File: config.mk
export PLATFORM = ihp-sg13g2
export DESIGN_NAME = alu_sequencer
export DESIGN_NICKNAME = d
export VERILOG_FILES = /design/src/rtl/alu_sequencer.sv
export SDC_FILE = /design/constraint.sdc
export NUM_CORES = 1
export LEC_CHECK = 0
export BUFFER_PORTS_ARGS = -buffer_cell sg13g2_buf_4
export CORE_AREA = 18 18 235 238
export CTS_BUF_LIST = sg13g2_buf_4 sg13g2_buf_8
export CTS_CLUSTER_DIAMETER = 200
export DETAILED_ROUTE_END_ITERATION = 7
export DIE_AREA = 0 0 253 256
export HOLD_SLACK_MARGIN = 0.06
export PLACE_DENSITY = 0.45
export REMOVE_ABC_BUFFERS = 1
export SYNTH_ARGS = -nofsm -noshare
export SYNTH_HDL_FRONTEND = slang
export SYNTH_SLANG_ARGS = --single-unit
File: constraint.sdc
create_clock -name clk -period 1.6 [get_ports clk]
set_input_delay 0.08 -clock clk [delete_from_list [all_inputs] [get_ports clk]]
set_output_delay 0.08 -clock clk [all_outputs]
set_load 0.02 [all_outputs]
File: src/rtl/alu_sequencer.sv
// alu_sequencer: round-robin front end sharing one registered sign-magnitude ALU.
// Define ALU_SEQ_PRIO_EN to give requester 0 strict priority over the rest.

module alu_sequencer #(
  parameter int NUM_REQ  = 4,
  parameter int ID_W     = 2,
  parameter int ALU_LAT  = 1,
  parameter int MAX_WAIT = 64
) (
  input  logic                    clk,
  input  logic                    rst,
  input  logic [NUM_REQ-1:0]      req_valid,
  output logic [NUM_REQ-1:0]      req_ready,
  input  logic [24*NUM_REQ-1:0]   req_R,
  input  logic [24*NUM_REQ-1:0]   req_S,
  input  logic [NUM_REQ-1:0]      req_f,
  input  logic [NUM_REQ-1:0]      req_e,
  output logic                    rsp_valid,
  input  logic                    rsp_ready,
  output logic [ID_W-1:0]         rsp_id,
  output logic [23:0]             rsp_result,
  output logic                    rsp_sign,
  output logic                    rsp_err,
  output logic [23:0]             alu_R,
  output logic [23:0]             alu_S,
  output logic                    alu_ctl_f,
  output logic                    alu_ctl_e,
  input  logic [23:0]             alu_result,
  input  logic                    alu_sign,
  input  logic                    alu_cont,
  output logic                    busy
);

  localparam int LAT_W  = (ALU_LAT < 2) ? 1 : $clog2(ALU_LAT + 1);
  localparam int WAIT_W = $clog2(MAX_WAIT + 1);
  localparam logic [ID_W:0] NR = (ID_W+1)'(NUM_REQ);

  typedef enum logic [1:0] {
    S_IDLE,
    S_EXEC,
    S_WAIT,
    S_RESP
  } state_t;

  state_t            state_q, state_d;
  logic [ID_W-1:0]   ptr_q, ptr_d;
  logic [ID_W-1:0]   id_q, id_d;
  logic [23:0]       op_r_q, op_r_d;
  logic [23:0]       op_s_q, op_s_d;
  logic              op_f_q, op_f_d;
  logic              op_e_q, op_e_d;
  logic [LAT_W-1:0]  lat_q, lat_d;
  logic [WAIT_W-1:0] wait_q, wait_d;
  logic              rsp_valid_q, rsp_valid_d;
  logic [23:0]       rsp_result_q, rsp_result_d;
  logic              rsp_sign_q, rsp_sign_d;
  logic              rsp_err_q, rsp_err_d;

  logic [NUM_REQ-1:0] cand;
  logic               gnt_any;
  logic [ID_W-1:0]    gnt_idx;
  logic [ID_W:0]      arb_sum;
  logic               accept;
  logic [23:0]        sel_r, sel_s;
  logic               sel_f, sel_e;
  logic [ID_W:0]      ptr_nxt;

  // Search upward from the pointer with wrap; first candidate wins.
  always_comb begin
    cand    = req_valid;
`ifdef ALU_SEQ_PRIO_EN
    cand[0] = 1'b0;
`endif
    gnt_any = 1'b0;
    gnt_idx = '0;
    arb_sum = '0;
    for (int i = 0; i < NUM_REQ; i++) begin
      arb_sum = {1'b0, ptr_q} + (ID_W+1)'(i);
      if (arb_sum >= NR) arb_sum = arb_sum - NR;
      if (!gnt_any && cand[arb_sum[ID_W-1:0]]) begin
        gnt_any = 1'b1;
        gnt_idx = arb_sum[ID_W-1:0];
      end
    end
`ifdef ALU_SEQ_PRIO_EN
    if (req_valid[0]) begin
      gnt_any = 1'b1;
      gnt_idx = '0;
    end
`endif
  end

  assign accept = (state_q == S_IDLE) && gnt_any && rst;

  always_comb begin
    req_ready = '0;
    if (accept) req_ready[gnt_idx] = 1'b1;
  end

  always_comb begin
    sel_r = '0;
    sel_s = '0;
    sel_f = 1'b0;
    sel_e = 1'b0;
    for (int k = 0; k < NUM_REQ; k++) begin
      if (gnt_idx == ID_W'(k)) begin
        sel_r = req_R[24*k +: 24];
        sel_s = req_S[24*k +: 24];
        sel_f = req_f[k];
        sel_e = req_e[k];
      end
    end
  end

  always_comb begin
    ptr_nxt = {1'b0, id_q} + (ID_W+1)'(1);
    if (ptr_nxt >= NR) ptr_nxt = '0;
`ifdef ALU_SEQ_PRIO_EN
    if (ptr_nxt == '0) ptr_nxt = (ID_W+1)'(1);
`endif
  end

  always_comb begin
    state_d      = state_q;
    ptr_d        = ptr_q;
    id_d         = id_q;
    op_r_d       = op_r_q;
    op_s_d       = op_s_q;
    op_f_d       = op_f_q;
    op_e_d       = op_e_q;
    lat_d        = lat_q;
    wait_d       = wait_q;
    rsp_valid_d  = rsp_valid_q;
    rsp_result_d = rsp_result_q;
    rsp_sign_d   = rsp_sign_q;
    rsp_err_d    = rsp_err_q;
    unique case (state_q)
      S_IDLE: begin
        if (accept) begin
          id_d    = gnt_idx;
          op_r_d  = sel_r;
          op_s_d  = sel_s;
          op_f_d  = sel_f;
          op_e_d  = sel_e;
          state_d = S_EXEC;
        end
      end
      S_EXEC: begin
        lat_d   = LAT_W'(ALU_LAT);
        wait_d  = '0;
        state_d = S_WAIT;
      end
      S_WAIT: begin
        if (lat_q > LAT_W'(1)) begin
          lat_d = lat_q - LAT_W'(1);
        end else begin
          lat_d = '0;
          if (!alu_cont || wait_q == WAIT_W'(MAX_WAIT - 1)) begin
            rsp_valid_d  = 1'b1;
            rsp_result_d = alu_cont ? 24'd0 : alu_result;
            rsp_sign_d   = alu_cont ? 1'b0 : alu_sign;
            rsp_err_d    = alu_cont;
            op_r_d       = '0;
            op_s_d       = '0;
            op_f_d       = 1'b0;
            op_e_d       = 1'b0;
            state_d      = S_RESP;
          end else begin
            wait_d = wait_q + WAIT_W'(1);
          end
        end
      end
      S_RESP: begin
        if (rsp_ready) begin
          rsp_valid_d  = 1'b0;
          rsp_result_d = '0;
          rsp_sign_d   = 1'b0;
          rsp_err_d    = 1'b0;
          ptr_d        = ptr_nxt[ID_W-1:0];
          state_d      = S_IDLE;
        end
      end
    endcase
  end

  always_ff @(posedge clk or negedge rst) begin
    if (!rst) begin
      state_q      <= S_IDLE;
      ptr_q        <= '0;
      id_q         <= '0;
      op_r_q       <= '0;
      op_s_q       <= '0;
      op_f_q       <= 1'b0;
      op_e_q       <= 1'b0;
      lat_q        <= '0;
      wait_q       <= '0;
      rsp_valid_q  <= 1'b0;
      rsp_result_q <= '0;
      rsp_sign_q   <= 1'b0;
      rsp_err_q    <= 1'b0;
    end else begin
      state_q      <= state_d;
      ptr_q        <= ptr_d;
      id_q         <= id_d;
      op_r_q       <= op_r_d;
      op_s_q       <= op_s_d;
      op_f_q       <= op_f_d;
      op_e_q       <= op_e_d;
      lat_q        <= lat_d;
      wait_q       <= wait_d;
      rsp_valid_q  <= rsp_valid_d;
      rsp_result_q <= rsp_result_d;
      rsp_sign_q   <= rsp_sign_d;
      rsp_err_q    <= rsp_err_d;
    end
  end

  assign rsp_valid  = rsp_valid_q;
  assign rsp_id     = id_q;
  assign rsp_result = rsp_result_q;
  assign rsp_sign   = rsp_sign_q;
  assign rsp_err    = rsp_err_q;
  assign alu_R      = op_r_q;
  assign alu_S      = op_s_q;
  assign alu_ctl_f  = op_f_q;
  assign alu_ctl_e  = op_e_q;
  assign busy       = (state_q != S_IDLE);

endmodule

==> out/results.txt, run 1 <==
Post-Route Utilization: 0.373
HP Start: req_R[51]
Die Y: 256 µm
First-pass GRT wire length: 61.0 mm
Clk Latency, worst-skew pair: 0.23 ns
Vias: 7,174
Sequential-to-total area share from yosys stat: 0.380
Largest net degree at the start of global routing: 17
Dpl hpwl: 34.8 mm
Worst setup SP type: flip-flop
Leading area contributor after synthesis: dfrbpq_1
Critical Path RT: 1.52 ns
Status: finished, violations left
Top cell type's share of synthesized area: 0.380
Final Max Tran Viols: 0
Max Fclk: 673 MHz
Gr usage total: 0.0844
Register Area: 0.00441 mm²
Clock tree root buffer cell: buf_8
Min-delay worst type: primary input to flip-flop
Synth Area per Inst: 15.4 µm²
Routed wl Metal4: 534 µm
Placed cell area: 0.0165 mm²
Vias in the first global route: 7,981
Max-fanout violation count: 1
Max-cap violations: 0
Commonest non-fill, non-tap cell in the layout: buf_4
Detail Route Antenna Nets: 0
Post-route DRC: 0
First drt pass iteration count: 4
Routed wire length: 41.7 mm
Initial drt markers: 421
Well Taps: 0
Critical path class: flip-flop to output port
H-Tree Depth: 4
Normalized max-slew margin: 0.888
Final period util: 0.929
Tmin final: 1.49 ns
Routed wire length on Metal3: 21.2 mm
Crit path arrival time: 1.41 ns
Dominant cells by area after synthesis: dfrbpq_1 38%, nand3b_1 11%, o21ai_1 10%
Ratio of cells with drive above 1 in the final layout: 0.328
Cells after synthesis: 753
Layout Skew: 0.00425 ns
CTS tree: done
Final Net Count: 1,429
Register bit count reported by yosys: 90
Cts bufs inserted: 17
Final Setup Violations: 0
Worst reg2reg setup slack: 0.15 ns
DR vias/cell: 5.98
CP startpoint: state_q[0]
Multi-input gate area: 0.00589 mm²
Initial antenna violation count: 0
Starting Density: 0.248
VDD IR max: 6.22 mV
CTS clk-pin slew, worst paths: 0.03 ns
Reg-to-Reg Start: state_q[0]
Fillers: 3,050
Worst slew pin tran: 0.280 ns
Synth cell types: 34
CTS Buffer Depth: 2
Setup_tns: 0 ns
Most frequent cells in the layout: 322 x buf_4, 130 x o21ai_1, 125 x buf_1, 101 x nand3b_1, 88 x dfrbpq_1
Placer congestion estimate: 0.606
Ant diodes: 0
Routed Metal2 length: 20.0 mm
RSZ-0062 raised after global routing: yes
Die width: 253 µm
Clk sinks: 90
Mapped Area: 0.0116 mm²
Hold Fails Final Rpt: 0
Failing checks: max-fanout violations
Leakage power: 1.96 µW
Area Growth Syn to Fin: 50.1%
Top_reg_cell synth: dfrbpq_1
Synthesis warning total: 1
Core area: 0.0466 mm²
PD cells: 636 mW/mm²
Critical-path maximum fanout: 7
Crit. End Element: output port
Die ar.: 0.0648 mm²
Avg WL per Cell: 34.8 µm
Final non-filler cell area: 0.0174 mm²
Total global routing overflow: 0
Cell row count: 57
# IOs: 317
PortBufs: 316
==> cells in the mapped netlist (2+ instances only) <==
master and instances:
a21oi_2 2, dfrbpq_1 90, nand4_1 3, and2_1 56, a21oi_1 58, inv_1 17, buf_1 35, or4_1 2
nand3b_1 101, nor3_1 7, nand3_1 23, or3_1 50, buf_8 21, nand2_1 38, o21ai_1 130, buf_4 18
nand2b_1 5, nor2_1 8, nor2b_1 2, a221oi_1 54, a21o_1 4, buf_2 17
==> cell families after synthesis <==
kind of cell | after synthesis | share of synthesized area
compound gates | 249 | 0.223
xor+xnor | 1 | 0.00125
buf+inv | 109 | 0.112
flops | 90 | 0.380
mux | 1 | 0.00157
simple gates | 303 | 0.282
==> power by group <==
group          total (µW)  internal [µW]  switching, µW
Combinational        4950           2410           2550
Clock                1450            787            659
Sequential           4660           4310            352
Total               11100           7500           3560
==> through the flow <==
| stage | hold WS [ns] | total power (µW) | instances | setup WS [ns] |
|---|---|---|---|---|
| 3_3_place_gp | 0.241 | 9670 | 1147 | 0.167 |
| 5_1_grt | 0.136 | 11800 | 1200 | -0.0149 |
| 3_5_place_dp | 0.245 | 9650 | 1148 | 0.0461 |
| 2_1_floorplan | 0.162 | 7500 | 661 | -4.95 |
| 6_report | 0.157 | 11100 | 1200 | 0.114 |
| 4_1_cts | 0.136 | 11200 | 1201 | 0.000832 |
==> final timing paths <==
path,endpoint,cells after the start
setup / recovery,req_ready[3],7
hold / removal,alu_R[3],4
setup reg to reg,alu_R[5],8
hold reg to reg,rsp_result[19],2
max in group asynchronous,alu_S[17],4
min in group asynchronous,alu_S[16],2
==> critical path, stage by stage (launching register included) <==
cell and delay [ns]:
dfrbpq_2 0.21, nor2_2 0.08, nand3_1 0.14, or4_1 0.25
buf_2 0.14, buf_2 0.13, nor3_2 0.09, buf_4 0.13
==> sequential cells by signal (all words and copies together) (netlist names), 2 cells and up <==
signal and count:
alu_R 24, alu_S 24, ptr_q 2, rsp_id 2, rsp_result 24, state_q 2
wait_q 7
==> per-layer routing <==
layer   global-route usage  vias to the layer above  share of wire
Metal5                   0                        -              0
Metal4            0.000675                        0          0.013
Metal3               0.152                       80           0.51
Metal2               0.188                     3387           0.48
Metal1                   -                     3707              -
==> area by class of cell <==
class / instances / area share
sequential: 90 / 0.254
multi-input combinational: 554 / 0.339
inverter: 17 / 0.00532
clock buffer: 17 / 0.0231
timing repair buffer: 516 / 0.377
clock inverter: 6 / 0.00188
==> repair_timing <==
| item | CTS | global route |
|---|---|---|
| endpoints found under the setup margin | 2 | 27 |
| pin swaps | 2 | 2 |
| gates resized for setup | 2 | 6 |
| setup buffers | 3 | 1 |
| hold buffers | 27 | 0 |
| hold endpoints to repair | 27 | 0 |
(Power assumes the default switching activity.)
==> inputs of run 2 (changes only) <==
--- a/config.mk
+++ b/config.mk
@@ -13,7 +13,6 @@
 export DIE_AREA = 0 0 253 256
 export HOLD_SLACK_MARGIN = 0.06
 export PLACE_DENSITY = 0.45
-export REMOVE_ABC_BUFFERS = 1
 export SYNTH_ARGS = -nofsm -noshare
 export SYNTH_HDL_FRONTEND = slang
 export SYNTH_SLANG_ARGS = --single-unit
==> run 2 against run 1 <==
Net effect:
- the run still ends with max-fanout violations unresolved
- clock skew up 0.0034 ns
- clock power about the same
- wire length down 2.9%
- setup slack worse by 0.0081 ns
- sequential power about the same
- die area unchanged
- sequential share of layout area up 0.096 points
- sequential cell count unchanged
- critical path depth up 2
- maximum frequency down 0.54%
==> out/results.txt, run 2 (same netlist as run 1, synthesis figures left out) <==
Die Y: 256 µm (unchanged)
Vias in the first global route: 7,832 (was 7,981)
Cell row count: 57 (unchanged)
Critical R2R Capture: alu_S[16] (was alu_R[5])
Max-fanout violation count: 1 (unchanged)
CTS tree: done (unchanged)
Area Growth Syn to Fin: 49.4% (was 50.1%)
Syn Nets: 986
Commonest non-fill, non-tap cell in the layout: buf_4 (unchanged)
Clk Latency, worst-skew pair: 0.24 ns (was 0.23 ns)
Register Area: 0.00441 mm² (about the same)
Total global routing overflow: 0 (unchanged)
Critical-path maximum fanout: 8 (was 7)
Min-delay worst type: primary input to flip-flop (unchanged)
Crit. End Element: flip-flop (was output port)
# IOs: 317 (unchanged)
Setup_tns: 0 ns (unchanged)
Reg-to-Reg Start: ptr_q[1] (was state_q[0])
Gr usage total: 0.0814 (was 0.0844)
Worst slew pin tran: 0.297 ns (was 0.280 ns)
Post-route worst setup slack: 0.105 ns (was 0.114 ns)
Status: finished, violations left (unchanged)
Largest net degree at the start of global routing: 17 (unchanged)
PD cells: 636 mW/mm² (about the same)
Cts bufs inserted: 17 (unchanged)
Avg WL per Cell: 33.6 µm (was 34.8 µm)
Final Setup Violations: 0 (unchanged)
Initial drt markers: 382 (was 421)
DR vias/cell: 5.86 (was 5.98)
First-pass GRT wire length: 58.9 mm (was 61.0 mm)
Ratio of cells with drive above 1 in the final layout: 0.317 (was 0.328)
First drt pass iteration count: 4 (unchanged)
Clock tree root buffer cell: buf_8 (unchanged)
Failing checks: max-fanout violations (unchanged)
Worst reg2reg setup slack: 0.11 ns (was 0.15 ns)
Layout Skew: 0.00762 ns (was 0.00425 ns)
Routed wire length on Metal3: 20.5 mm (was 21.2 mm)
Critical Path RT: 1.72 ns (was 1.52 ns)
Critical path class: flip-flop to flip-flop (was flip-flop to output port)
Max-cap violations: 0 (unchanged)
Max Fclk: 669 MHz (was 673 MHz)
Final non-filler cell area: 0.0173 mm² (was 0.0174 mm²)
CP startpoint: ptr_q[1] (was state_q[0])
Detail Route Antenna Nets: 0 (unchanged)
Most frequent cells in the layout: 321 x buf_4, 139 x buf_1, 130 x o21ai_1, 101 x nand3b_1, 90 x dfrbpq_1 (was 322 x buf_4, 130 x o21ai_1, 125 x buf_1, 101 x nand3b_1, 88 x dfrbpq_1)
Placer congestion estimate: 0.588 (was 0.606)
Core area: 0.0466 mm² (unchanged)
Clk sinks: 90 (unchanged)
Setup slack at placement: 0.0402 ns (was 0.0461 ns)
Hold Path Sink: wait_q[1] (was alu_R[3])
Die width: 253 µm (unchanged)
Tot Pwr: 11,000 µW (was 11,100 µW)
Starting Density: 0.248 (unchanged)
Vias: 7,061 (was 7,174)
Worst setup SP type: flip-flop (unchanged)
Initial antenna violation count: 0 (unchanged)
Routed Metal2 length: 19.6 mm (was 20.0 mm)
Dpl hpwl: 33.9 mm (was 34.8 mm)
VDD IR max: 9.40 mV (was 6.22 mV)
Normalized max-slew margin: 0.881 (was 0.888)
CTS clk-pin slew, worst paths: 0.03 ns (about the same)
Well Taps: 0 (unchanged)
RSZ-0062 raised after global routing: no (was yes)
H-Tree Depth: 4 (unchanged)
Tmin final: 1.49 ns (about the same)
Multi-input gate area: 0.00588 mm² (was 0.00589 mm²)
Die ar.: 0.0648 mm² (unchanged)
Hold Path Depth: 3 (was 4)
Routed wire length: 40.5 mm (was 41.7 mm)
HP Start: alu_cont (was req_R[51])
CTS Buffer Depth: 2 (unchanged)
Post-route DRC: 0 (unchanged)
Post-Route Utilization: 0.371 (was 0.373)
Leakage power: 1.96 µW (about the same)
Hold Fails Final Rpt: 0 (unchanged)
Routed wl Metal4: 403 µm (was 534 µm)
Placed cell area: 0.0164 mm² (was 0.0165 mm²)
Final Max Tran Viols: 0 (unchanged)
PortBufs: 316 (unchanged)
R2R depth: 9 (was 8)
Crit path arrival time: 1.61 ns (was 1.41 ns)
Fillers: 3,064 (was 3,050)
Ant diodes: 0 (unchanged)
Final Net Count: 1,434 (was 1,429)
Final period util: 0.934 (was 0.929)
[run 2: changes by cell type in the layout (fill, tap and decap cells not counted), moves of 2 or more]
cell and change:
dfrbpq_2 -2, buf_1 +14, nand2_1 +2, buf_8 -5
dfrbpq_1 +2, nand2_2 -2, buf_2 -2
[run 2: metrics by stage]
stage                     instances  hold slack [ns]
final                          1205           0.0916
after CTS                      1204           0.0650
after floorplan                 753            0.161
after global routing           1205           0.0951
after detailed placement       1153            0.244
after global placement         1151            0.241
[run 2: repair_timing]
item	in CTS	in global routing
setup buffers	2	1
hold buffers	26	0
pin swaps	2	1
gates resized for setup	2	6
gates cloned	0	0
endpoints found under the hold margin	26	0
endpoints found under the setup margin	2	9
[run 2: worst max-delay path by stage]
stage	endpoint	slack, ns	cells past startpoint
global route	alu_S[10]	0.001	9
finish	alu_S[16]	0.11	9
CTS	req_ready[1]	0.04	7
floorplan	req_ready[3]	0.46	8
detailed placement	alu_R[18]	0.04	9
global placement	alu_S[19]	0.14	8
[run 2: layout make-up]
cell class / count / share of cell area
Sequential cell: 90 / 0.255
Timing Repair Buffer: 521 / 0.375
Inverter: 17 / 0.00534
Clock buffer: 17 / 0.0232
Multi-Input combinational cell: 554 / 0.340
Clock inverter: 6 / 0.00189
[run 2: worst max-delay path, cell delays in order, from the launching register on]
cell	delay (ns)
dfrbpq_1	0.23
nand2_1	0.09
a221oi_1	0.20
buf_1	0.13
buf_8	0.10
buf_2	0.12
buf_1	0.16
o21ai_1	0.10
a221oi_1	0.14
or3_1	0.10
[run 2: where the power goes]
| part | switching [µW] | internal (µW) |
|---|---|---|
| Clock | 666 | 787 |
| Sequential | 362 | 4310 |
| Combinational | 2500 | 2380 |
[run 2: routing by layer]
layer | track usage | share of wire | up-vias
Metal3 | 0.146 | 0.51 | 67
Metal4 | 0.000810 | 0.010 | 2
Metal5 | 0 | 0.00030 | -
Metal2 | 0.182 | 0.48 | 3284
Metal1 | - | - | 3708
